File: src/rtl/riscv_pkg.sv
// rtl/riscv_pkg.sv - shared types and sizing helpers for the divide unit
package riscv_pkg;

  typedef enum logic [1:0] {IDLE, CALC, DONE} div_state_t;
  typedef enum logic [1:0] {DIV, DIVU, REM, REMU} div_op_t;

  localparam int DIV_WIDTH = 32;
  localparam int DIV_CNT_W = $clog2(DIV_WIDTH + 1);

  function automatic int div_cnt_width(input int w);
    return $clog2(w + 1);
  endfunction

endpackage

File: src/rtl/div_step.sv
// rtl/div_step.sv - one combinational radix-2 restoring divide step
module div_step #(
  parameter int WIDTH = 32
) (
  input  logic [WIDTH:0]   rem_in,
  input  logic [WIDTH-1:0] divisor,
  input  logic             bit_in,
  output logic [WIDTH:0]   rem_out,
  output logic             q_bit
);

  logic [WIDTH:0] shifted;
  logic [WIDTH:0] diff;

  // The partial remainder stays below the divisor, so its top bit only matters as an overflow guard.
  assign shifted = {rem_in[WIDTH-1:0], bit_in};
  assign diff    = shifted - {1'b0, divisor};
  assign q_bit   = rem_in[WIDTH] | (shifted >= {1'b0, divisor});
  assign rem_out = q_bit ? diff : shifted;

endmodule

File: src/rtl/div_unit.sv
// rtl/div_unit.sv - multi-cycle RV32M DIV/DIVU/REM/REMU unit
// DIV_EARLY_SPECIAL_EN: divide-by-zero and overflow skip CALC and finish one cycle after accept.
module div_unit
  import riscv_pkg::*;
#(
  parameter int WIDTH = 32
) (
  input  logic             clk,
  input  logic             rst,
  input  logic             start,
  input  logic             kill,
  input  logic             div_sel_div,
  input  logic             div_sel_divu,
  input  logic             div_sel_rem,
  input  logic             div_sel_remu,
  input  logic [WIDTH-1:0] operand_a,
  input  logic [WIDTH-1:0] operand_b,
  output logic             busy,
  output logic             done,
  output logic [WIDTH-1:0] result
);

  localparam int CW = div_cnt_width(WIDTH);
`ifdef DIV_EARLY_SPECIAL_EN
  localparam bit EARLY_SPECIAL = 1'b1;
`else
  localparam bit EARLY_SPECIAL = 1'b0;
`endif

  div_state_t       state, state_nx;
  div_op_t          op_q, op_in;
  logic [CW-1:0]    cnt;
  logic [WIDTH:0]   prem;
  logic [WIDTH-1:0] quo, dvs, orig_a;
  logic             neg_q, neg_r, dz, ovf;

  logic             any_sel, signed_in, accept, dz_in, ovf_in, special_in;
  logic [WIDTH-1:0] abs_a, abs_b, q_fin;
  logic [WIDTH:0]   step_rem;
  logic             step_q;

  assign busy = (state == CALC);
  assign done = (state == DONE);

  always_comb begin
    op_in = REMU;
    if (div_sel_div)       op_in = DIV;
    else if (div_sel_divu) op_in = DIVU;
    else if (div_sel_rem)  op_in = REM;
  end

  assign any_sel    = div_sel_div | div_sel_divu | div_sel_rem | div_sel_remu;
  assign accept     = start && !busy && !kill && any_sel;
  assign signed_in  = (op_in == DIV) || (op_in == REM);
  assign abs_a      = (signed_in && operand_a[WIDTH-1]) ? -operand_a : operand_a;
  assign abs_b      = (signed_in && operand_b[WIDTH-1]) ? -operand_b : operand_b;
  assign dz_in      = (operand_b == '0);
  assign ovf_in     = signed_in && (operand_a == {1'b1, {(WIDTH-1){1'b0}}}) && (&operand_b);
  assign special_in = dz_in || ovf_in;

  // The dividend register doubles as the quotient: MSBs shift out, quotient bits shift in.
  div_step #(.WIDTH(WIDTH)) u_step (
    .rem_in  (prem),
    .divisor (dvs),
    .bit_in  (quo[WIDTH-1]),
    .rem_out (step_rem),
    .q_bit   (step_q)
  );

  assign q_fin = {quo[WIDTH-2:0], step_q};

  function automatic logic [WIDTH-1:0] final_mux(
    input div_op_t          op,
    input logic             dz_f,
    input logic             ovf_f,
    input logic             nq,
    input logic             nr,
    input logic [WIDTH-1:0] a_f,
    input logic [WIDTH-1:0] q_f,
    input logic [WIDTH-1:0] r_f
  );
    logic [WIDTH-1:0] qv, rv;
    if (dz_f) begin
      qv = '1;
      rv = a_f;
    end else if (ovf_f) begin
      qv = a_f;
      rv = '0;
    end else begin
      qv = nq ? -q_f : q_f;
      rv = nr ? -r_f : r_f;
    end
    return ((op == DIV) || (op == DIVU)) ? qv : rv;
  endfunction

  always_comb begin
    state_nx = state;
    if (kill) begin
      state_nx = IDLE;
    end else if (state == CALC) begin
      if (cnt == CW'(1)) state_nx = DONE;
    end else if (accept) begin
      state_nx = (EARLY_SPECIAL && special_in) ? DONE : CALC;
    end else begin
      state_nx = IDLE;
    end
  end

  always_ff @(posedge clk) begin
    if (rst) begin
      state  <= IDLE;
      op_q   <= DIV;
      cnt    <= '0;
      prem   <= '0;
      quo    <= '0;
      dvs    <= '0;
      orig_a <= '0;
      neg_q  <= 1'b0;
      neg_r  <= 1'b0;
      dz     <= 1'b0;
      ovf    <= 1'b0;
      result <= '0;
    end else begin
      state <= state_nx;
      if (accept) begin
        op_q   <= op_in;
        cnt    <= CW'(WIDTH);
        prem   <= '0;
        quo    <= abs_a;
        dvs    <= abs_b;
        orig_a <= operand_a;
        neg_q  <= signed_in && (operand_a[WIDTH-1] ^ operand_b[WIDTH-1]) && !dz_in;
        neg_r  <= signed_in && operand_a[WIDTH-1];
        dz     <= dz_in;
        ovf    <= ovf_in;
        if (EARLY_SPECIAL && special_in)
          result <= final_mux(op_in, dz_in, ovf_in, 1'b0, 1'b0, operand_a, '0, '0);
      end else if (state == CALC && !kill) begin
        prem <= step_rem;
        quo  <= q_fin;
        cnt  <= cnt - CW'(1);
        if (cnt == CW'(1))
          result <= final_mux(op_q, dz, ovf, neg_q, neg_r, orig_a, q_fin, step_rem[WIDTH-1:0]);
      end
    end
  end

endmodule

File: config.mk
export PLATFORM = ihp-sg13g2
export DESIGN_NAME = div_unit
export DESIGN_NICKNAME = d
export VERILOG_FILES = /design/src/rtl/riscv_pkg.sv /design/src/rtl/div_step.sv /design/src/rtl/div_unit.sv
export SDC_FILE = /design/constraint.sdc
export NUM_CORES = 1
export LEC_CHECK = 0
export BUFFER_PORTS_ARGS = -buffer_cell sg13g2_buf_4
export CAP_MARGIN = 10
export CORE_MARGIN = 22
export CORE_UTILIZATION = 35
export DETAILED_ROUTE_END_ITERATION = 10
export SYNTH_ARGS = -nofsm -noshare
export SYNTH_HDL_FRONTEND = slang
export SYNTH_HIERARCHICAL = 1
export SYNTH_SLANG_ARGS = --single-unit
File: constraint.sdc
create_clock -name clk -period 7.7 [get_ports clk]
set_input_delay 0.77 -clock clk [delete_from_list [all_inputs] [get_ports clk]]
set_output_delay 0.77 -clock clk [all_outputs]
set_load 0.05 [all_outputs]
==> results.sh, run 1 <==
export IMPL_antenna_found_initial=0
export IMPL_die_area_um2=96730
export IMPL_cp_top_family="simple AND/OR/NAND/NOR gates"
export IMPL_hold_class="reg -> reg"
export IMPL_finalMaxSlewViolations=0
export IMPL_worstPathRequired_ns=7.96
export IMPL_cp_buffers_inverters=3
export IMPL_cts_buffer_depth=3
export IMPL_slew_headroom_pct=74.70
export IMPL_r2r_end="result[27]$_SDFFE_PP0P_"
export IMPL_crit_chain="nor2b_1 > a221oi_1 > nand4_1 > a21o_1 > a21o_1 > nand4_1 > and4_2 > or3_1 > nand2_2 > inv_2 > buf_1 > nand2_1 > xnor2_1 > nor4_2 > nand4_1 > buf_1 > nor4_1 > mux2_1 > a22oi_1 > o21ai_1"
export IMPL_rr_worst_depth=20
export IMPL_p_leak_nw=2732
export IMPL_grt_pass1_wl_um=94380
export IMPL_max_clock_freq_ghz=0.2325
export IMPL_syn_area_per_cell_um2=13.34
export IMPL_layout_common_cells="nand2_1 (267), a21oi_1 (195), dfrbpq_1 (174), tiehi (174), o21ai_1 (169)"
export IMPL_status="finished, violations left"
export IMPL_cts_sinks=174
export IMPL_cts_inserted_buffers=49
export IMPL_critPathMaxStageDelay_ns=0.57
export IMPL_grt_total_usage_pct=8.219
export IMPL_nNetsFinal=2239
export IMPL_io_pin_count=106
export IMPL_grt_max_degree=17
export IMPL_synth_seq_cells=174
export IMPL_clk_latency_ns=0.38
export IMPL_hold_buffers=0
export IMPL_start_kind="flip-flop"
export IMPL_fin_skew_ns=0.007812
export IMPL_drtAntennaViolNets=0
export IMPL_wl_per_cell_um=28.28
export IMPL_hold_depth=2
export IMPL_syn_inst=1871
export IMPL_end_kind="flip-flop"
export IMPL_synth_distinct_cells=41
export IMPL_hold_violations=0
export IMPL_cts_tree="built"
export IMPL_rsz0062_at_grt="no"
export IMPL_cp_max_fo=8
export IMPL_critPathMostFrequentCell="nand4_1"
export IMPL_cts_resized_gates=0
export IMPL_final_util_pct=40.80
export IMPL_worst_slew_pin_slew_ns=0.6343
export IMPL_finalSetupTns_ns=0
export IMPL_hold_ws_ns=0.2940
export IMPL_yosysWarnings=4
export IMPL_min_to="result[23]$_SDFFE_PP0P_"
export IMPL_maxCapViolCount=0
export IMPL_rr_startpoint="dvs[1]$_SDFFE_PP0P_"
export IMPL_finalSetupViolations=0
export IMPL_hpwlAfterDp_um=49600
export IMPL_worstPathArrival_ns=4.56
export IMPL_min_delay_start="result[23]$_SDFFE_PP0P_"
export IMPL_post_cts_repair_setup_buffers=0
export IMPL_fillCellCount=4491
export IMPL_wl_um=61660
export IMPL_taps=0
export IMPL_coreArea_um2=70620
export IMPL_drv_fanout=2
export IMPL_die_width_um=311.0
export IMPL_synth_area_mux_share_pct=2.189
export IMPL_place_congestion=0.5118
export IMPL_synth_comb_area_leader="simple AND/OR/NAND/NOR gates"
export IMPL_final_common_cell="nand2_1"
export IMPL_synth_simple_area_share_pct=28.94
export IMPL_vias=13904
export IMPL_synth_xor_area_share_pct=9.133
export IMPL_crit_type="reg -> reg"
export IMPL_die_height_um=311.0
export IMPL_fp_row_count=70
export IMPL_drc=0
export IMPL_netlist_area_um2=24950
export IMPL_fin_crit_ns=4.301
export IMPL_powerDensity_nw_per_um2=88.43
export IMPL_cts_root_buf="buf_8"
export IMPL_crit_slowest_cell="nand4_1"
export IMPL_synth_seq_area_share_pct=34.16
export IMPL_rrSetupSlack_ns=3.40
export IMPL_cts_max_level=5
export IMPL_drive_gt1_share_pct=8.674
export IMPL_drt_iter0_drc=894
export IMPL_synth_ff_type="dfrbpq_1"
export IMPL_finalNonFillerCells=2180
export IMPL_grt_pass1_vias=13585
export IMPL_start_util_pct=35.34
export IMPL_numPortBuffers=105
export IMPL_clk_pin_slew_worst_paths_ns=0.03
export IMPL_finalCritPeriodShare_pct=55.85
export IMPL_grt_ovfl_total=0
export IMPL_drtPass1Iterations=5
export IMPL_syn_to_final_growth_pct=15.47
export IMPL_vias_per_cell=6.378
export IMPL_synth_compound_area_share_pct=18.04
export IMPL_place_inst=2116
export IMPL_violations="max-fanout violations"
export IMPL_ir_drop_uv=3352
==> worst max path at each step <==
stage	start	endpoint	slack [ns]	cells after the start
2_1_floorplan	dvs[1]$_SDFFE_PP0P_	result[24]$_SDFFE_PP0P_	4.63	21
3_3_place_gp	dvs[1]$_SDFFE_PP0P_	result[27]$_SDFFE_PP0P_	3.72	20
3_5_place_dp	dvs[1]$_SDFFE_PP0P_	result[27]$_SDFFE_PP0P_	3.53	20
4_1_cts	dvs[1]$_SDFFE_PP0P_	result[27]$_SDFFE_PP0P_	3.50	20
5_1_grt	dvs[1]$_SDFFE_PP0P_	result[27]$_SDFFE_PP0P_	3.03	20
6_report	dvs[1]$_SDFFE_PP0P_	result[27]$_SDFFE_PP0P_	3.40	20
==> kinds of logic after synthesis <==
group           count (synthesis)
compound gates                455
xor+xnor                      157
buf+inv                       238
flops                         174
mux                            30
other cells                     1
simple gates                  816
==> per-stage QoR <==
stage	setup slack [ns]	instance area, um^2	total power [mW]
after global routing	3.032	28810	2.632
final	3.399	28810	2.548
after CTS	3.503	28810	2.551
after global placement	3.717	27230	1.601
after detailed placement	3.532	27230	1.607
after floorplan	4.634	26210	1.517
==> power breakdown <==
part           switching, mW  internal, mW
Clock                  0.320         0.623
Sequential            0.0290          1.26
Combinational          0.186         0.125
Total                  0.535          2.01
==> registers in the layout (all words and copies together) (netlist names) <==
signal and cells:
neg_q 1, dvs 32, orig_a 32, state 2, ovf 1, dz 1
op_q 1, neg_r 1, cnt 6, quo 32, result 32, prem 33
==> area by class of cell <==
cell class / count / area [um^2] / share of cell area, %
timing repair buffer: 242 / 2518 / 8.741
clock inverter: 14 / 76.20 / 0.2645
tie: 174 / 1263 / 4.383
antenna: 1 / 5.443 / 0.01889
multi-input combinational: 1458 / 14550 / 50.50
clock buffer: 49 / 1504 / 5.220
inverter: 68 / 372.0 / 1.291
sequential: 174 / 8524 / 29.58
==> Yosys cell counts, types with 2 or more instances <==
cell type / number / area [um^2]
buf_1: 139 / 1009
nand2_2: 3 / 32.66
and3_1: 9 / 114.3
buf_8: 4 / 94.35
dfrbpq_1: 174 / 8524
nor3_1: 70 / 635.0
nand4_1: 38 / 413.7
inv_1: 67 / 364.7
nand2_1: 267 / 1938
a22oi_1: 21 / 227.8
a21o_1: 24 / 304.8
buf_16: 3 / 136.1
xor2_1: 48 / 696.7
a21oi_1: 195 / 1769
and2_1: 18 / 163.3
nor2b_1: 45 / 408.2
xnor2_1: 109 / 1582
nor4_2: 9 / 196.0
nor3_2: 5 / 81.65
o21ai_1: 169 / 1533
or4_1: 10 / 145.2
or2_1: 22 / 199.6
mux2_1: 29 / 526.2
or3_1: 19 / 241.3
nand3b_1: 9 / 114.3
buf_4: 8 / 116.1
and4_1: 5 / 72.58
nand2b_1: 45 / 408.2
or4_2: 2 / 32.66
nand3_1: 44 / 399.2
nor2_2: 11 / 119.8
nor2_1: 142 / 1031
a221oi_1: 45 / 653.2
buf_2: 16 / 145.2
nor4_1: 41 / 446.3
==> tightest hold or removal path, stage by stage (launching register included) <==
cell and delay [ns]:
dfrbpq_1 0.18, nand2_1 0.04, o21ai_1 0.04
==> layer usage <==
metal | vias up | track usage [%] | routed length [um]
Metal1 | 6992 | - | -
Metal2 | 6465 | 21.39 | 32930
Metal3 | 440 | 12.08 | 25570
Metal4 | 7 | 0.4398 | 3109
Metal5 | - | 0 | 51
Power figures use the tool's default switching activity.
==> inputs of run 2 (changes only) <==
--- a/config.mk
+++ b/config.mk
@@ -5,6 +5,7 @@
 export SDC_FILE = /design/constraint.sdc
 export NUM_CORES = 1
 export LEC_CHECK = 0
+export ABC_AREA = 1
 export BUFFER_PORTS_ARGS = -buffer_cell sg13g2_buf_4
 export CAP_MARGIN = 10
 export CORE_MARGIN = 22
==> constraint.sdc (replaced) <==
create_clock -name clk -period 4.41 [get_ports clk]
set_input_delay 0.441 -clock clk [delete_from_list [all_inputs] [get_ports clk]]
set_output_delay 0.441 -clock clk [all_outputs]
set_load 0.05 [all_outputs]
==> run 2 against run 1 <==
Effect of this change: clock skew is 0.0038 ns higher; setup slack worse by 3.4 ns; largest cell class unchanged; cell area is 0.79% lower; via count is 0.81% lower; hold slack worse by 0.096 ns; critical path depth is 32 higher; combinational power is 83% higher; die area is 6.0% lower; final cell count is 9.3% higher; sequential cell count stayed put; the run ends with max-fanout violations, negative setup slack unresolved.
==> results.sh, run 2 <==
export IMPL_drc=0
export IMPL_largest_register_ffs=33
export IMPL_grt_pass1_vias=13075
export IMPL_coreArea_um2=65160
export IMPL_crit_slowest_cell="dfrbpq_2"
export IMPL_finalCritPeriodShare_pct=100.0
export IMPL_r2r_end="result[28]$_SDFFE_PP0P_"
export IMPL_fin_ws_ns=-0.0005982
export IMPL_synth_xor_area_share_pct=5.628
export IMPL_p_sw_mw=0.9518
export IMPL_antenna_found_initial=0
export IMPL_clk_pin_slew_worst_paths_ns=0.03
export IMPL_drtAntennaViolNets=0
export IMPL_p_clk_share_pct=36.8
export IMPL_cts_max_level=5
export IMPL_fillCellCount=4204
export IMPL_hold_class="in -> reg"
export IMPL_io_pin_count=106
export IMPL_fin_crit_ns=4.411
export IMPL_rrSetupSlack_ns=-0.0006
export IMPL_hpwlAfterDp_um=45840
export IMPL_cp_buffers_inverters=28
export IMPL_finalSetupViolations=1
export IMPL_seqPwrFrac_pct=50.5
export IMPL_hold_ws_ns=0.1975
export IMPL_drive_gt1_share_pct=9.824
export IMPL_synth_seq_cells=174
export IMPL_num_antenna_cells=0
export IMPL_slew_headroom_pct=81.60
export IMPL_clk_latency_ns=0.38
export IMPL_die_width_um=301.5
export IMPL_maxCapViolCount=0
export IMPL_yosysWarnings=4
export IMPL_hold_buffers=0
export IMPL_p_leak_nw=2388
export IMPL_syn_inst=1901
export IMPL_synth_top_cell_area_share_pct=36.72
export IMPL_p_int_mw=3.528
export IMPL_synth_compound_area_share_pct=19.22
export IMPL_sw_frac_of_total_pct=21.23
export IMPL_yosysTopAreaCell="dfrbpq_1"
export IMPL_critPathMostFrequentCell="buf_1"
export IMPL_grt_total_usage_pct=8.055
export IMPL_end_kind="flip-flop"
export IMPL_place_inst=2226
export IMPL_layout_common_cells="nand2_1 (310), a21oi_1 (267), buf_1 (238)"
export IMPL_hold_violations=0
export IMPL_grt_ovfl_total=0
export IMPL_place_area_um2=26190
export IMPL_netlist_area_um2=23210
export IMPL_synth_distinct_cells=31
export IMPL_fin_skew_ns=0.01165
export IMPL_syn_area_per_cell_um2=12.21
export IMPL_fp_row_count=67
export IMPL_synth_commonest_cells="nand2_1 (319), a21oi_1 (267), inv_1 (215)"
export IMPL_hold_depth=2
export IMPL_cts_buffer_depth=3
export IMPL_grt_max_degree=17
export IMPL_syn_to_final_growth_pct=23.14
export IMPL_place_congestion=0.5177
export IMPL_cts_tree="built"
export IMPL_die_area_um2=90920
export IMPL_synth_ff_type="dfrbpq_1"
export IMPL_crit_type="reg -> reg"
export IMPL_cp_max_fo=4
export IMPL_rr_worst_depth=52
export IMPL_synth_most_common_cell="nand2_1"
export IMPL_taps=0
export IMPL_rsz0062_at_grt="yes"
export IMPL_synth_simple_area_share_pct=29.17
export IMPL_worst_slew_pin_slew_ns=0.4614
export IMPL_min_delay_start="kill"
export IMPL_ir_drop_uv=5015
export IMPL_numPortBuffers=105
export IMPL_wl_um=57830
export IMPL_cts_sinks=174
export IMPL_vias=13791
export IMPL_synth_area_mux_share_pct=0
export IMPL_status="finished, violations left"
export IMPL_synth_seq_area_share_pct=36.72
export IMPL_rr_startpoint="prem[0]$_SDFFE_PP0P_"
export IMPL_wl_per_cell_um=24.28
export IMPL_synth_comb_area_leader="simple AND/OR/NAND/NOR gates"
export IMPL_start_util_pct=35.63
export IMPL_powerDensity_nw_per_um2=156.8
export IMPL_nNetsFinal=2442
export IMPL_cts_root_buf="buf_8"
export IMPL_cp_top_family="buffers and inverters"
export IMPL_synth_area_top_cells="dfrbpq_1 (37%), a21oi_1 (10%), nand2_1 (10%), o21ai_1 (7.1%), nor2_1 (6.3%)"
export IMPL_finalNonFillerCells=2382
export IMPL_finalSetupTns_ns=-0.0005982
export IMPL_comb_power_share_pct=12.7
export IMPL_vias_per_cell=5.790
export IMPL_violations="max-fanout violations, negative setup slack"
export IMPL_start_kind="flip-flop"
export IMPL_die_height_um=301.5
export IMPL_cts_inserted_buffers=49
export IMPL_drv_fanout=1
export IMPL_critical_path_cell_count=52
export IMPL_drt_iter0_drc=663
export IMPL_grt_pass1_wl_um=86100
export IMPL_top_register="prem"
export IMPL_fin_area_um2=28590
export IMPL_worstPathArrival_ns=4.66
export IMPL_place_ws_ns=-0.06844
export IMPL_final_common_cell="nand2_1"
export IMPL_worstPathRequired_ns=4.66
export IMPL_max_clock_freq_ghz=0.2267
export IMPL_finalMaxSlewViolations=0
export IMPL_min_to="state[0]$_SDFFE_PP0P_"
export IMPL_critPathMaxStageDelay_ns=0.20
export IMPL_drtPass1Iterations=5
-- run 2: what timing repair did --
action | in CTS | in global routing
pin swaps | 1 | 22
setup buffers | 2 | 91
resized for setup | 1 | 28
endpoints found under the setup margin | 7 | 22
-- run 2: logic make-up after synthesis --
group | count (synthesis)
other | 1
and+or+nand+nor | 826
DFF | 174
buffers and inverters | 328
AOI/OAI and AO/OA | 482
xor gates and xnor gates | 90
-- run 2: final cells by class --
class / count / area (um^2) / area share, %
clock buffers: 49 / 1504 / 5.262
clock inverters: 14 / 76.20 / 0.2666
inverters: 220 / 1214 / 4.246
multi-input cells: 1398 / 12610 / 44.11
flip-flops and latches: 174 / 8531 / 29.84
tie cells: 174 / 1263 / 4.418
repair buffers: 353 / 3387 / 11.85
-- run 2: power groups by stage --
stage,Sequential [mW],Clock (mW),Combinational [mW]
after global placement,2.28,0,0.498
after detailed placement,2.28,0,0.506
after CTS,2.26,1.66,0.512
after floorplan,2.26,0,0.357
after global routing,2.27,1.74,0.633
final,2.26,1.65,0.568
-- run 2: metal layers --
layer	global-route usage, %	up-vias	routed length [um]
Metal5	0	-	0
Metal3	12.54	384	24640
Metal4	0.2954	0	2760
Metal2	20.21	6255	30430
Metal1	-	7152	-
-- run 2: worst max path at each step --
stage                              start                 endpoint  slack (ns)
CTS                 quo[31]$_SDFFE_PP0P_  result[26]$_SDFFE_PP0P_        0.02
detailed placement  quo[31]$_SDFFE_PP0P_  result[26]$_SDFFE_PP0P_       -0.07
global route        prem[0]$_SDFFE_PP0P_  result[28]$_SDFFE_PP0P_       -0.33
global placement    quo[31]$_SDFFE_PP0P_  result[26]$_SDFFE_PP0P_        0.14
finish              prem[0]$_SDFFE_PP0P_  result[28]$_SDFFE_PP0P_     -0.0006
floorplan           prem[0]$_SDFFE_PP0P_  result[26]$_SDFFE_PP0P_        0.53
-- run 2: stage by stage --
step / util, % / power (mW)
detailed placement: 40.19 / 2.786
global placement: 40.19 / 2.777
finish: 43.87 / 4.482
CTS: 42.67 / 4.435
global route: 43.87 / 4.637
floorplan: - / 2.618
==> inputs of run 3 (changes only) <==
--- a/config.mk
+++ b/config.mk
@@ -13,5 +13,4 @@
 export DETAILED_ROUTE_END_ITERATION = 10
 export SYNTH_ARGS = -nofsm -noshare
 export SYNTH_HDL_FRONTEND = slang
-export SYNTH_HIERARCHICAL = 1
 export SYNTH_SLANG_ARGS = --single-unit
==> constraint.sdc (replaced) <==
create_clock -name clk -period 4.7 [get_ports clk]
set_input_delay 0.47 -clock clk [delete_from_list [all_inputs] [get_ports clk]]
set_output_delay 0.47 -clock clk [all_outputs]
set_load 0.05 [all_outputs]
==> run 3 against run 2 <==
Effect of this change: the run ends with max-fanout violations unresolved; sequential share of layout area grew 0.77 points; count of clock-buffer cells in the layout is the same; cell area shrank 2.6%; total power shrank 0.93%; clock power shrank 7%; synthesized cell count shrank 1.2%; global-route usage shrank 0.19 points; largest cell class unchanged; largest power group unchanged.
==> results.sh, run 3 <==
export IMPL_finalSetupTns_ns=0
export IMPL_hpwlAfterDp_um=46680
export IMPL_hold_depth=2
export IMPL_ir_drop_uv=8084
export IMPL_clk_latency_ns=0.38
export IMPL_synth_ff_type="dfrbpq_1"
export IMPL_synth_area_top_cells="dfrbpq_1 (36%), a21oi_1 (12%), o21ai_1 (7.9%), nand2_1 (6.7%), nor2_1 (5.8%)"
export IMPL_wl_metal3_um=24790
export IMPL_syn_to_final_growth_pct=18.19
export IMPL_grt_total_usage_pct=7.867
export IMPL_min_delay_start="kill"
export IMPL_vias_per_cell=5.790
export IMPL_hold_class="in -> reg"
export IMPL_die_area_um2=92090
export IMPL_hold_violations=0
export IMPL_layout_common_cells="a21oi_1 (302), inv_1 (218), nand2_1 (215)"
export IMPL_crit_type="reg -> reg"
export IMPL_drive_gt1_share_pct=9.599
export IMPL_finalNonFillerCells=2271
export IMPL_p_leak_nw=2542
export IMPL_wl_metal2_um=29930
export IMPL_fillCellCount=4258
export IMPL_synth_xor_area_share_pct=5.975
export IMPL_cp_top_family="simple AND/OR/NAND/NOR gates"
export IMPL_grt_pass1_vias=12856
export IMPL_synth_distinct_cells=35
export IMPL_violations="max-fanout violations"
export IMPL_final_common_cell="a21oi_1"
export IMPL_cp_max_fo=8
export IMPL_wl_metal4_um=2143
export IMPL_max_clock_freq_ghz=0.2267
export IMPL_die_width_um=303.5
export IMPL_critPathMaxStageDelay_ns=0.20
export IMPL_vias=13150
export IMPL_coreArea_um2=66620
export IMPL_io_pin_count=106
export IMPL_worstPathArrival_ns=4.66
export IMPL_place_inst=2156
export IMPL_grt_ovfl_total=0
export IMPL_drc=0
export IMPL_synth_simple_area_share_pct=25.27
export IMPL_synth_comb_area_leader="simple AND/OR/NAND/NOR gates"
export IMPL_netlist_area_um2=23560
export IMPL_synth_seq_area_share_pct=36.17
export IMPL_num_antenna_cells=0
export IMPL_cts_root_buf="buf_8"
export IMPL_cts_inserted_buffers=49
export IMPL_antenna_found_initial=0
export IMPL_status="finished, violations left"
export IMPL_worst_slew_pin_slew_ns=0.4410
export IMPL_nNetsFinal=2331
export IMPL_critPathMostFrequentCell="buf_1"
export IMPL_numPortBuffers=105
export IMPL_powerDensity_nw_per_um2=159.4
export IMPL_slew_headroom_pct=82.41
export IMPL_finalSetupViolations=0
export IMPL_start_kind="flip-flop"
export IMPL_rr_startpoint="prem[1]$_SDFFE_PP0P_"
export IMPL_die_height_um=303.5
export IMPL_yosysWarnings=1
export IMPL_finalMaxSlewViolations=0
export IMPL_wl_per_cell_um=25.04
export IMPL_r2r_end="result[0]$_SDFFE_PP0P_"
export IMPL_top_register="prem"
export IMPL_worstPathRequired_ns=4.95
export IMPL_clk_pin_slew_worst_paths_ns=0.03
export IMPL_drtPass1Iterations=4
export IMPL_synth_compound_area_share_pct=20.87
export IMPL_synth_commonest_cells="a21oi_1 (302), nand2_1 (216), o21ai_1 (205)"
export IMPL_cp_buffers_inverters=28
export IMPL_maxCapViolCount=0
export IMPL_grt_pass1_wl_um=85440
export IMPL_finalCritPeriodShare_pct=93.86
export IMPL_syn_area_per_cell_um2=12.54
export IMPL_fp_row_count=68
export IMPL_grt_max_degree=17
export IMPL_rrSetupSlack_ns=0.29
export IMPL_fin_skew_ns=0.007366
export IMPL_cts_max_level=5
export IMPL_end_kind="flip-flop"
export IMPL_synth_seq_cells=174
export IMPL_cts_tree="built"
export IMPL_total_power_mw=4.441
export IMPL_start_util_pct=35.37
export IMPL_synth_top_cell_area_share_pct=36.17
export IMPL_synth_area_mux_share_pct=0
export IMPL_cts_sinks=174
export IMPL_drt_iter0_drc=819
export IMPL_syn_inst=1879
export IMPL_wl_um=56860
export IMPL_crit_slowest_cell="dfrbpq_1"
export IMPL_min_to="state[0]$_SDFFE_PP0P_"
export IMPL_taps=0
export IMPL_cts_buffer_depth=3
export IMPL_drv_fanout=1
export IMPL_fin_crit_ns=4.411
export IMPL_rr_worst_depth=58
export IMPL_synth_most_common_cell="a21oi_1"
export IMPL_drtAntennaViolNets=0
export IMPL_yosysTopAreaCell="dfrbpq_1"
export IMPL_place_congestion=0.5034
export IMPL_largest_register_ffs=33
==> run 3: cell type report <==
class	instances	area [um^2]	share of cell area, %
tie	174	1263	4.534
sequential	174	8528	30.62
clock inverter	14	76.20	0.2736
multi-input combinational	1340	12290	44.11
timing repair buffer	307	2994	10.75
clock buffer	49	1504	5.401
inverter	213	1201	4.313
==> run 3: worst max path at each step <==
stage                               startpoint                       to  cells past startpoint
after global placement    quo[31]$_SDFFE_PP0P_  result[23]$_SDFFE_PP0P_                     45
after global routing      prem[1]$_SDFFE_PP0P_   result[0]$_SDFFE_PP0P_                     58
after detailed placement  quo[31]$_SDFFE_PP0P_  result[24]$_SDFFE_PP0P_                     45
after floorplan           quo[31]$_SDFFE_PP0P_  result[29]$_SDFFE_PP0P_                     48
after CTS                 quo[31]$_SDFFE_PP0P_  result[23]$_SDFFE_PP0P_                     45
final                     prem[1]$_SDFFE_PP0P_   result[0]$_SDFFE_PP0P_                     58
==> run 3: logic make-up after synthesis <==
family | after synthesis
simple gates | 711
compound gates | 532
buf+inv | 364
flops | 174
xor+xnor | 97
other cells | 1
==> run 3: where the power goes <==
group | switching (mW) | internal, mW
combinational | 0.481 | 0.293
clock | 0.514 | 1.02
sequential | 0.0432 | 2.09
total | 1.04 | 3.40
==> run 3: per-layer routing <==
metal	vias up	part of all wire (%)	track usage [%]
Metal5	-	0	0
Metal4	0	3.8	0.1664
Metal3	334	44	12.46
Metal2	5952	53	19.59
Metal1	6864	-	-
==> run 3: worst reg2reg max path: cells and delay by family (launching register included) <==
family	cells	stage delay, ns
buffers and inverters	28	1.94
AND/OR/NAND/NOR	29	2.02
AO/OA/AOI/OAI	1	0.10
flip-flops	1	0.20
==> run 3: per-stage QoR <==
step	hold slack (ns)	utilization (%)	worst slack, ns	cell area [um^2]
final	0.2288	41.80	0.2887	27850
after CTS	0.1968	41.22	0.2461	27460
after global routing	0.1814	41.80	-0.1496	27850
after floorplan	0.2764	-	1.090	24820
after detailed placement	0.2996	38.85	0.2843	25880
after global placement	0.2939	38.85	0.3784	25880
==> run 3: timing repair <==
item                                    in CTS  in global routing
hold buffers                                 0                  0
setup buffers                                0                 52
endpoints found under the setup margin       0                 12
resized for setup                            0                  4
